--- src/rtl/icache_direct.sv ---
// Purpose : direct-mapped, one-word-per-frame instruction cache between fetch and the memory controller.
// Latency : a hit returns data in the request cycle; a miss takes controller wait cycles + 2.
// Backpres: ihit low stalls fetch; a fill holds iREN/iaddr steady while the controller drives iwait high.
module icache_direct #(
    parameter int NFRAMES = 16
) (
    input  logic        CLK,
    input  logic        nRST,
    input  logic        imemREN,
    input  logic [31:0] imemaddr,
    output logic        ihit,
    output logic [31:0] imemload,
    output logic        iREN,
    output logic [31:0] iaddr,
    input  logic        iwait,
    input  logic [31:0] iload,
    input  logic        flush
);
    localparam int IDXW = $clog2(NFRAMES);
    localparam int TAGW = 30 - IDXW;

    typedef enum logic {IDLE = 1'b0, FILL = 1'b1} state_t;

    state_t            r_state;
    logic [29:0]       r_miss_waddr;
    logic [NFRAMES-1:0] r_valid;
    logic [TAGW-1:0]   r_tag  [NFRAMES];
    logic [31:0]       r_data [NFRAMES];

    logic [IDXW-1:0]   w_idx;
    logic [TAGW-1:0]   w_tag;
    logic [IDXW-1:0]   w_miss_idx;
    logic [TAGW-1:0]   w_miss_tag;
    logic              w_lookup;
    logic              w_hit;
    logic              w_unused_byte_offset;

    // Byte offset inside the word carries no information for a word cache.
    assign w_unused_byte_offset = ^imemaddr[1:0];

    assign w_idx      = imemaddr[IDXW+1:2];
    assign w_tag      = imemaddr[31:IDXW+2];
    assign w_miss_idx = r_miss_waddr[IDXW-1:0];
    assign w_miss_tag = r_miss_waddr[29:IDXW];

    // Tag compare against the frame selected by the live request address.
    assign w_lookup = r_valid[w_idx] && (r_tag[w_idx] == w_tag);

    // Hits are served only from IDLE, and a flush cycle never reports a hit.
    assign w_hit    = (r_state == IDLE) && imemREN && w_lookup && !flush;
    assign ihit     = w_hit;
    assign imemload = w_hit ? r_data[w_idx] : 32'h0;

    // Controller request is a pure decode of the state register: no path from iwait/iload.
    assign iREN  = (r_state == FILL);
    assign iaddr = (r_state == FILL) ? {r_miss_waddr, 2'b00} : 32'h0;

    // FSM, miss-address latch and frame array; flush outranks both miss detection and fill write.
    always_ff @(posedge CLK or negedge nRST) begin
        if (!nRST) begin
            r_state      <= IDLE;
            r_miss_waddr <= '0;
            r_valid      <= '0;
            for (int i = 0; i < NFRAMES; i++) begin
                r_tag[i]  <= '0;
                r_data[i] <= '0;
            end
        end else if (flush) begin
            r_valid <= '0;
            r_state <= IDLE;
        end else begin
            case (r_state)
                IDLE: begin
                    if (imemREN && !w_lookup) begin
                        r_miss_waddr <= imemaddr[31:2];
                        r_state      <= FILL;
                    end
                end
                FILL: begin
                    if (!iwait) begin
                        r_valid[w_miss_idx] <= 1'b1;
                        r_tag[w_miss_idx]   <= w_miss_tag;
                        r_data[w_miss_idx]  <= iload;
                        r_state             <= IDLE;
                    end
                end
                default: r_state <= IDLE;
            endcase
        end
    end
endmodule

--- config.mk ---
export PLATFORM = asap7
export DESIGN_NAME = icache_direct
export DESIGN_NICKNAME = d
export VERILOG_FILES = /design/src/rtl/icache_direct.sv
export SDC_FILE = /design/constraint.sdc
export NUM_CORES = 1
export LEC_CHECK = 0
export BUFFER_PORTS_ARGS = -buffer_cell BUFx2_ASAP7_75t_R
export CORE_MARGIN = 1.2
export CORE_UTILIZATION = 57
export CORNER = TC
export DETAILED_ROUTE_END_ITERATION = 12
export PLACE_DENSITY_LB_ADDON = 0.25
export SYNTH_ARGS = -nofsm -noshare
export SYNTH_HDL_FRONTEND = slang
export SYNTH_SLANG_ARGS = --single-unit
--- constraint.sdc ---
# times in ps, capacitances in fF
create_clock -name CLK -period 715 [get_ports CLK]
set_input_delay 35.75 -clock CLK [delete_from_list [all_inputs] [get_ports CLK]]
set_output_delay 35.75 -clock CLK [all_outputs]
set_load 1 [all_outputs]
==> flow_metrics.env, run 1 <==
export IMPL_status="complete, but fails checks"
export IMPL_failed_checks="slew limit"
export IMPL_globalplace_congestion=0.6046
export IMPL_grt_util_m2_pct=36.60
export IMPL_fin_ws_ps=48.02
export IMPL_crit_fanout=55
export IMPL_layout_drive_gt1_share_pct=27.10
export IMPL_clock_skew_ps=13.61
export IMPL_finalHoldViolations=0
export IMPL_wl_m4_um=3175
export IMPL_dieArea_um2=1522
export IMPL_synth_cell_type_count=37
export IMPL_r2r_end="r_data[450]"
export IMPL_grt_max_degree=166
export IMPL_fin_area_um2=839.8
export IMPL_cts_root_buf="BUFx8"
export IMPL_grt_use_total_pct=14.81
export IMPL_cts_tree="built"
export IMPL_ys_ff_latch=975
export IMPL_cellLeakagePower_nw=602.2
export IMPL_gr_total_overflow=0
export IMPL_hold_end="r_data[20]"
export IMPL_rr_worst_depth=7
export IMPL_switching_share_pct=30.77
export IMPL_finalSetupViolCount=0
export IMPL_pwr_share_comb_pct=27.5
export IMPL_avgSynthCellArea_um2=0.1413
export IMPL_avgViaCountPerCell=8.260
export IMPL_setup_worst_path_class="in2out"
export IMPL_dp_hpwl_um=11190
export IMPL_first_pass_iters=5
export IMPL_required_ps=679
export IMPL_maxCapViolCount=0
export IMPL_netlist_top_cells_area="DFFASRHQNx1 48%, AO21x1 8.8%, NAND2x1 7.3%"
export IMPL_drt_m2_wl_um=6101
export IMPL_grt_busiest_layer="M2"
export IMPL_ys_flop_type="DFFASRHQNx1"
export IMPL_place_area_um2=801.5
export IMPL_antenna_left=0
export IMPL_period_share_pct=93.28
export IMPL_hold_start="iload[20]"
export IMPL_fmax_ghz=1.499
export IMPL_clock_sinks=975
export IMPL_start_kind="input pin"
export IMPL_ir_worst_vdd_mv=2.684
export IMPL_dp_cells=6462
export IMPL_nets=6455
export IMPL_wl_per_cell_um=2.851
export IMPL_synthesis_area_um2=763.9
export IMPL_grt_m4_usage_pct=3.157
export IMPL_clock_latency_ps=112
export IMPL_num_rows=135
export IMPL_maxSlewHeadroom_pct=-11.32
export IMPL_tightest_slew_ps=356.2
export IMPL_h_tree_depth=2
export IMPL_grt_pass1_vias=48190
export IMPL_clk_pin_slew_ps=17
export IMPL_wl_um=19290
export IMPL_async_reset_ff_share_pct=100.0
export IMPL_reg2reg_from="iREN"
export IMPL_p_int_w=0.003245
export IMPL_wl_m3_um=9648
export IMPL_rsz0062_at_grt="false"
export IMPL_start_util_pct=57.32
export IMPL_cp_arrival_ps=631
export IMPL_power_total_w=0.004688
export IMPL_first_iter_violations=1665
export IMPL_cellPowerDensity_nw_per_um2=5583
export IMPL_finalSetupTns_ps=0
export IMPL_grt_pass1_wl_um=28520
export IMPL_synth_cells=5406
export IMPL_die_h_um=39.01
export IMPL_setup_worst_path_end_class="primary output"
export IMPL_cts_buffers=54
export IMPL_die_x_um=39.01
export IMPL_use_m3_pct=30.99
export IMPL_yosysWarnings=1
export IMPL_synth_top_cell_area_share_pct=48.39
export IMPL_io_buffers=130
export IMPL_clockBufferDepth=3
export IMPL_hp_class="in2reg"
export IMPL_vias=55890
export IMPL_antennaDiodeCount=0
export IMPL_yosysSeqAreaShare_pct=48.39
export IMPL_synth_largest_area_cell="DFFASRHQNx1"
export IMPL_route_detailed_drc=0
export IMPL_fin_crit_ps=667.0
export IMPL_area_growth_pct=9.937
export IMPL_final_cells=6766
export IMPL_ioPinCount=135
export IMPL_sequentialPowerShare_pct=46.6
export IMPL_clockPowerShare_pct=25.9
export IMPL_place_ws_ps=93.36
export IMPL_min_path_cells=5
export IMPL_switching_power_w=0.001442
export IMPL_core_area_um2=1333
export IMPL_regToRegSetupSlack_ps=156
export IMPL_drv_slew=104
==> worst max-delay path: stages <==
cell     delay (ps)
BUFx2            16
BUFx8            39
INVx3            63
AND2x2           80
AO22x1           41
OA21x2           31
OA31x2           32
AND5x1           42
AND5x1           38
AND4x1           70
BUFx3            46
OA211x2          33
BUFx2            20
==> worst max-delay path by stage <==
| stage | start | end | depth (start not counted) |
|---|---|---|---|
| final | imemaddr[4] | imemload[31] | 13 |
| after floorplan | imemaddr[2] | imemload[22] | 13 |
| after global placement | imemaddr[4] | imemload[17] | 12 |
| after detailed placement | imemaddr[4] | imemload[17] | 12 |
| after global routing | imemaddr[4] | imemload[31] | 13 |
| after CTS | imemaddr[4] | imemload[17] | 13 |
==> cells in the mapped netlist, types with 4 or more instances <==
| cell | instances |
|---|---|
| BUFx6f | 10 |
| OR4x1 | 11 |
| AOI22x1 | 11 |
| OR2x2 | 42 |
| BUFx2 | 467 |
| BUFx4f | 6 |
| AO22x1 | 9 |
| OA33x2 | 10 |
| OA21x2 | 415 |
| NAND3x1 | 7 |
| BUFx3 | 18 |
| AO211x2 | 38 |
| INVx1 | 447 |
| OAI21x1 | 29 |
| OA31x2 | 4 |
| AND2x2 | 232 |
| AO21x1 | 771 |
| NOR3x1 | 4 |
| AND4x1 | 16 |
| XNOR2x2 | 6 |
| DFFASRHQNx1 | 975 |
| OR3x1 | 155 |
| AND3x1 | 175 |
| AO33x2 | 6 |
| OR5x1 | 5 |
| OA211x2 | 434 |
| NAND2x1 | 638 |
| AOI211x1 | 8 |
| AOI21x1 | 54 |
| NOR2x1 | 386 |
| AND5x1 | 11 |
==> final cells by class <==
cell class | count | area [um^2]
Multi-Input combinational cell | 3479 | 336.5
Inverter | 448 | 19.71
Tap cell | 338 | 9.856
Clock inverter | 15 | 1.735
Timing Repair Buffer | 451 | 38.19
Tie cell | 977 | 42.73
Fill cell | 6893 | 492.8
Clock buffer | 83 | 21.42
Sequential cell | 975 | 369.6
==> stage by stage <==
stage                     utilization [%]  hold WS [ps]
final                               63.02         6.528
after global routing                63.02        0.8707
after CTS                           63.02        0.2113
after detailed placement            60.15         56.27
after global placement              60.15         56.38
after floorplan                         -         14.59
==> per-layer routing <==
metal	vias to the layer above	part of all wire, %
M3	5115	50
M2	31340	32
M6	2	0
M1	19080	-
M4	351	16
M7	-	0
M5	4	1.9
==> power groups by stage <==
stage	combinational [W]	sequential (W)	clock (W)
floorplan	0.00110	0.00218	0
global placement	0.00122	0.00221	0
detailed placement	0.00123	0.00222	0
CTS	0.00127	0.00218	0.00121
global route	0.00134	0.00220	0.00126
finish	0.00129	0.00219	0.00121
==> cell families (layout without fill, tap and decap cells) <==
| kind of cell | after synthesis | count (layout) | share of synthesized area, % |
|---|---|---|---|
| compound gates | 1789 | 1789 | 24.40 |
| xor+xnor | 6 | 6 | 0.1260 |
| buf+inv | 950 | 997 | 7.547 |
| flops | 975 | 975 | 48.39 |
| other cells | 2 | 977 | 0.01145 |
| simple gates | 1684 | 1684 | 19.53 |
==> registers in the layout, indices dropped and copies added, names as in the netlist <==
name          flops
iREN              1
r_miss_waddr     30
r_data          512
r_valid          16
r_tag           416
==> layout by cell type, fill, tap and decap left out, types with 4 or more instances in the layout <==
master | netlist | layout
BUFx2 | 467 | 338
AO33x2 | 6 | 6
AND4x1 | 16 | 16
NAND3x1 | 7 | 7
AND5x1 | 11 | 11
OA31x2 | 4 | 4
OA211x2 | 434 | 434
BUFx10 | 0 | 23
AO21x1 | 771 | 771
BUFx8 | 0 | 19
BUFx16f | 0 | 50
BUFx6f | 10 | 31
OR3x1 | 155 | 155
AND3x1 | 175 | 175
OAI21x1 | 29 | 29
OR4x1 | 11 | 11
AO22x1 | 9 | 9
AND2x2 | 232 | 232
DFFASRHQNx1 | 975 | 975
OA33x2 | 10 | 10
AOI211x1 | 8 | 8
TIEHIx1 | 1 | 975
XNOR2x2 | 6 | 6
NAND2x1 | 638 | 638
INVx3 | 0 | 10
OR5x1 | 5 | 5
INVx1 | 447 | 444
NOR2x1 | 386 | 386
AOI22x1 | 11 | 11
OA21x2 | 415 | 415
BUFx3 | 18 | 73
AOI21x1 | 54 | 54
NOR3x1 | 4 | 4
OR2x2 | 42 | 42
INVx4 | 0 | 4
AO211x2 | 38 | 38
==> timing repair <==
item                      in CTS  in global routing
hold buffers                 206                  0
setup buffers                  0                  0
hold endpoints to repair     623                  0
Power figures use the tool's default switching activity.
==> inputs of run 2 (changes only) <==
- RECOVER_POWER: unset -> 100
==> run 2 against run 1 <==
The flow finishes with violations (capacitance limit, slew limit). Final cell count did not move. Routed wire length is 0.15% higher. Clock power barely moved. Non-clock buffer count unchanged. Sequential share of layout area grew 0.17 points. First-iteration DRC count grew 1.9%. Hold slack improved by 1.1 ps. Core utilization shrank 0.24 points. Via count increased by 0.25%. Final area fell by 0.38%.
==> flow_metrics.env, run 2 (synthesis results as in run 1) <==
export IMPL_maxSlewHeadroom_pct=-106.2
export IMPL_grt_pass1_vias=48190
export IMPL_gr_total_overflow=0
export IMPL_clockBufferDepth=3
export IMPL_r2r_end="r_data[450]"
export IMPL_path_cells="BUFx2 -> BUFx8 -> INVx3 -> AND2x2 -> AO22x1 -> OA21x2 -> OA31x2 -> AND5x1 -> AND5x1 -> AND4x1 -> BUFx2 -> OA211x2 -> BUFx2"
export IMPL_antennaDiodeCount=0
export IMPL_layout_drive_gt1_share_pct=27.10
export IMPL_period_share_pct=94.51
export IMPL_clock_sinks=975
export IMPL_vias=56030
export IMPL_clk_pin_slew_ps=17
export IMPL_top_regs="r_data: 512 flops, r_tag: 416 flops, r_miss_waddr: 30 flops"
export IMPL_globalplace_congestion=0.6046
export IMPL_p_int_w=0.003245
export IMPL_h_tree_depth=2
export IMPL_clock_skew_ps=12.39
export IMPL_nets=6455
export IMPL_core_area_um2=1333
export IMPL_wl_per_cell_um=2.856
export IMPL_clockPowerShare_pct=25.9
export IMPL_hp_class="in2reg"
export IMPL_avgViaCountPerCell=8.281
export IMPL_worst_path_buf_inv=5
export IMPL_failed_checks="capacitance limit, slew limit"
export IMPL_cp_top_family="simple AND/OR/NAND/NOR gates"
export IMPL_finalHoldViolations=0
export IMPL_start_kind="input pin"
export IMPL_first_pass_iters=4
export IMPL_route_detailed_drc=0
export IMPL_critPathCapture="imemload[13]"
export IMPL_grt_max_degree=166
export IMPL_switching_share_pct=30.76
export IMPL_cts_root_buf="BUFx8"
export IMPL_crit_fanout=55
export IMPL_top_layer="M7"
export IMPL_fmax_ghz=1.480
export IMPL_switching_power_w=0.001442
export IMPL_regToRegSetupSlack_ps=88
export IMPL_largest_register="r_data"
export IMPL_drv_slew=998
export IMPL_rsz0062_at_grt="false"
export IMPL_fin_ws_ps=39.27
export IMPL_sequentialPowerShare_pct=46.7
export IMPL_cp_arrival_ps=640
export IMPL_num_rows=135
export IMPL_rr_worst_depth=7
export IMPL_postCtsSetupRepairBufs=0
export IMPL_required_ps=679
export IMPL_hold_buffers=206
export IMPL_wl_um=19320
export IMPL_worst_path_most_repeated_cell="BUFx2"
export IMPL_ioPinCount=135
export IMPL_finalSetupTns_ps=0
export IMPL_clock_latency_ps=111
export IMPL_final_cell_mix="975 x DFFASRHQNx1, 975 x TIEHIx1, 771 x AO21x1"
export IMPL_io_buffers=130
export IMPL_cpPeakStageDelay_ps=80
export IMPL_grt_pass1_wl_um=28520
export IMPL_ir_worst_vdd_mv=2.672
export IMPL_setup_worst_path_class="in2out"
export IMPL_slowest_stage="AND2x2"
export IMPL_area_growth_pct=9.515
export IMPL_fin_crit_ps=675.7
export IMPL_reg2reg_from="iREN"
export IMPL_drt_m2_wl_um=6092
export IMPL_cts_tree="built"
export IMPL_dp_cells=6462
export IMPL_die_h_um=39.01
export IMPL_place_ws_ps=93.36
export IMPL_wl_m4_um=3168
export IMPL_dp_hpwl_um=11190
export IMPL_tightest_slew_ps=659.7
export IMPL_cts_buffers=54
export IMPL_wl_m3_um=9681
export IMPL_antenna_left=0
export IMPL_status="complete, but fails checks"
export IMPL_first_iter_violations=1696
export IMPL_largest_reg_flops=512
export IMPL_dieArea_um2=1522
export IMPL_worstSetupPathDepth=13
export IMPL_setup_worst_path_end_class="primary output"
export IMPL_die_x_um=39.01
export IMPL_start_util_pct=57.32
export IMPL_finalSetupViolCount=0
export IMPL_cellPowerDensity_nw_per_um2=5604
export IMPL_startpoint="imemaddr[4]"
export IMPL_cellLeakagePower_nw=591.9
export IMPL_pwr_share_comb_pct=27.4
export IMPL_maxCapViolCount=4
export IMPL_final_cells=6766
export IMPL_grt_use_total_pct=14.81
run 2: cell types whose count changed in the layout (fill, tap and decap cells not counted):
cell / previous run / this run
BUFx10: 23 / 14
BUFx8: 19 / 17
BUFx3: 73 / 32
BUFx6f: 31 / 14
BUFx2: 338 / 407
run 2: how the worst min path moves through the flow:
stage	startpoint	endpoint	slack (ps)	depth (start not counted)
after floorplan	nRST	iREN	15	0
after global placement	nRST	r_data[235]	56	1
after detailed placement	nRST	r_data[107]	56	1
after CTS	imemaddr[31]	r_miss_waddr[29]	0.2	5
after global routing	iload[20]	r_data[20]	0.9	5
final	iload[20]	r_data[20]	8	5
run 2: stage by stage:
| stage | util, % | power [W] | area [um^2] | hold WS, ps |
|---|---|---|---|---|
| global route | 62.78 | 0.004805 | 836.6 | 0.8707 |
| global placement | 60.15 | 0.003433 | 801.5 | 56.38 |
| CTS | 63.02 | 0.004668 | 839.8 | 0.2113 |
| finish | 62.78 | 0.004688 | 836.6 | 7.616 |
| detailed placement | 60.15 | 0.003450 | 801.5 | 56.27 |
| floorplan | - | 0.003284 | 806.5 | 14.59 |
run 2: per-layer routing:
| layer | vias to the layer above | track usage [%] |
|---|---|---|
| M2 | 31420 | 36.60 |
| M6 | 2 | 0 |
| M3 | 5151 | 30.99 |
| M7 | - | 0 |
| M1 | 19080 | - |
| M5 | 6 | 1.865 |
| M4 | 371 | 3.157 |
run 2: cell type report:
cell class              instances  area [um^2]
multi-input cells            3479        336.5
tie cells                     977        42.73
well taps                     338        9.856
fillers                      6948        496.0
flip-flops and latches        975        369.6
clock inverters                15        1.735
repair buffers                451        34.96
inverters                     448        19.71
clock buffers                  83        21.42
run 2: power groups by stage:
stage,registers (W),logic [W],clock network [W]
6_report,0.00219,0.00129,0.00121
5_1_grt,0.00221,0.00134,0.00126
4_1_cts,0.00218,0.00127,0.00121
3_5_place_dp,0.00222,0.00123,0
3_3_place_gp,0.00221,0.00122,0
2_1_floorplan,0.00218,0.00110,0
run 2: tightest hold or removal path, delay by kind of cell:
| kind | cells | cell delay, ps |
|---|---|---|
| buf+inv | 3 | 55 |
| compound gates | 1 | 18 |
| simple gates | 1 | 23 |
==> inputs of run 3 (changes only) <==
- BUFFER_PORTS_ARGS: -buffer_cell BUFx2_ASAP7_75t_R -> -buffer_cell BUFx3_ASAP7_75t_R
- CAP_MARGIN: unset -> 10
- clock period: 715 -> 600 ps (I/O delays scaled with it)
==> run 3 against run 2 <==
The run still ends with capacitance limit, slew limit unresolved. Critical path depth is 1 higher. First-iteration DRC count is 11% higher. Register-to-register slack worse by 67 ps. Critical endpoint is now imemload[11].
==> flow_metrics.env, run 3 (synthesis results as in run 1) <==
export IMPL_fin_area_um2=840.0
export IMPL_clock_latency_ps=114
export IMPL_clockBufferDepth=3
export IMPL_wl_per_cell_um=2.865
export IMPL_largest_reg_flops=512
export IMPL_cts_tree="built"
export IMPL_tightest_slew_ps=623.7
export IMPL_cts_buffers=53
export IMPL_num_rows=135
export IMPL_clock_sinks=975
export IMPL_die_h_um=39.01
export IMPL_cellPowerDensity_nw_per_um2=6657
export IMPL_core_area_um2=1333
export IMPL_finalHoldViolations=0
export IMPL_setup_worst_path_end_class="primary output"
export IMPL_wl_um=19440
export IMPL_die_x_um=39.01
export IMPL_ioPinCount=135
export IMPL_fin_crit_ps=584.2
export IMPL_finalSetupTns_ps=0
export IMPL_rsz0062_at_grt="false"
export IMPL_io_buffers=130
export IMPL_start_kind="input pin"
export IMPL_wl_m4_um=3221
export IMPL_switching_power_w=0.001721
export IMPL_finalSetupViolCount=0
export IMPL_antenna_left=0
export IMPL_sequentialPowerShare_pct=46.6
export IMPL_first_pass_iters=6
export IMPL_worst_path_buf_inv=6
export IMPL_area_growth_pct=9.971
export IMPL_required_ps=570
export IMPL_gr_total_overflow=0
export IMPL_place_area_um2=805.0
export IMPL_path_cells="BUFx2 -> BUFx10 -> INVx3 -> BUFx6f -> OA211x2 -> OR3x1 -> AND3x1 -> OR2x2 -> XNOR2x2 -> AND5x1 -> AND4x1 -> BUFx10 -> OA211x2 -> BUFx3"
export IMPL_wl_m3_um=9689
export IMPL_grt_pass1_vias=48780
export IMPL_globalplace_congestion=0.5979
export IMPL_cts_root_buf="BUFx8"
export IMPL_cp_arrival_ps=554
export IMPL_slowest_stage="OA211x2"
export IMPL_drt_m2_wl_um=6154
export IMPL_cellLeakagePower_nw=601.2
export IMPL_route_detailed_drc=0
export IMPL_setup_worst_path_class="in2out"
export IMPL_fmax_ghz=1.712
export IMPL_nets=6479
export IMPL_cpPeakStageDelay_ps=65
export IMPL_top_regs="r_data: 512 flops, r_tag: 416 flops, r_miss_waddr: 30 flops"
export IMPL_pwr_share_comb_pct=27.6
export IMPL_drv_slew=835
export IMPL_h_tree_depth=2
export IMPL_crit_fanout=57
export IMPL_ir_worst_vdd_mv=3.001
export IMPL_first_iter_violations=1875
export IMPL_grt_use_total_pct=14.92
export IMPL_maxCapViolCount=2
export IMPL_cp_top_family="buffers and inverters"
export IMPL_largest_register="r_data"
export IMPL_final_cell_mix="975 x DFFASRHQNx1, 975 x TIEHIx1, 771 x AO21x1"
export IMPL_clock_skew_ps=15.32
export IMPL_maxSlewHeadroom_pct=-94.92
export IMPL_grt_max_degree=120
export IMPL_status="complete, but fails checks"
export IMPL_avgViaCountPerCell=8.272
export IMPL_final_core_util_pct=63.04
export IMPL_regToRegSetupSlack_ps=21
export IMPL_grt_pass1_wl_um=28790
export IMPL_dieArea_um2=1522
export IMPL_layout_drive_gt1_share_pct=27.32
export IMPL_dp_hpwl_um=11460
export IMPL_clockPowerShare_pct=25.7
export IMPL_failed_checks="capacitance limit, slew limit"
export IMPL_switching_share_pct=30.78
export IMPL_period_share_pct=97.36
export IMPL_clk_pin_slew_ps=22
export IMPL_antennaDiodeCount=0
export IMPL_start_util_pct=57.32
export IMPL_vias=56140
export IMPL_p_int_w=0.003871
export IMPL_hp_class="in2reg"
-- run 3: changes by cell type in the layout (fill, tap and decap cells not counted), moves of 2 or more --
cell,before,now
BUFx6f,14,20
BUFx3,32,131
BUFx10,14,18
INVx6,0,2
BUFx2,407,324
CKINVDCx5p33,2,0
INVx4,4,2
BUFx8,17,13
-- run 3: worst paths after layout --
kind                       depth (start not counted)          from                to
min reg2reg                                        1    r_tag[226]        r_tag[226]
max                                               14   imemaddr[4]      imemload[11]
max in group asynchronous                          5          nRST       r_data[384]
min                                                6  imemaddr[24]  r_miss_waddr[22]
min in group asynchronous                          5          nRST       r_data[106]
max reg2reg                                        8          iREN       r_data[300]
-- run 3: tightest hold or removal path: stages --
cell and delay (ps):
BUFx2 16, BUFx3 21, BUFx2 22, INVx1 14
AO211x2 27, OAI21x1 7
-- run 3: repair_timing --
action / CTS / global route
setup endpoints to repair: 0 / 1
hold endpoints to repair: 674 / 0
hold buffers: 221 / 0
setup buffers: 0 / 0
-- run 3: power groups by stage --
| stage | sequential (W) | clock [W] | combinational, W |
|---|---|---|---|
| 3_3_place_gp | 0.00264 | 0 | 0.00146 |
| 2_1_floorplan | 0.00260 | 0 | 0.00131 |
| 4_1_cts | 0.00260 | 0.00143 | 0.00153 |
| 5_1_grt | 0.00263 | 0.00149 | 0.00161 |
| 6_report | 0.00261 | 0.00144 | 0.00155 |
| 3_5_place_dp | 0.00264 | 0 | 0.00148 |
-- run 3: layout make-up --
type,count,area (um^2)
repair buffers,476,39.38
flip-flops and latches,975,369.6
clock inverters,12,1.123
fillers,6895,492.5
inverters,448,19.71
clock buffers,82,21.27
multi-input cells,3479,336.4
tie cells,977,42.73
well taps,338,9.856
-- run 3: layer usage --
metal	share of wire, %	vias up	global-route usage, %
M1	-	19120	-
M2	32	31380	36.81
M3	50	5272	30.98
M4	17	361	3.622
M5	1.9	6	1.850
M6	0.0051	2	0
M7	0.026	-	0
-- run 3: through the flow --
| stage | setup slack [ps] | hold WS, ps | total power (W) | cells |
|---|---|---|---|---|
| after global placement | 56.72 | 53.06 | 0.004100 | 6472 |
| after CTS | 13.08 | 1.413 | 0.005570 | 6787 |
| after global routing | 2.283 | 0.6474 | 0.005733 | 6787 |
| after detailed placement | 53.66 | 50.48 | 0.004122 | 6472 |
| after floorplan | 178.8 | 8.837 | 0.003913 | 6381 |
| final | 15.84 | 8.004 | 0.005592 | 6787 |
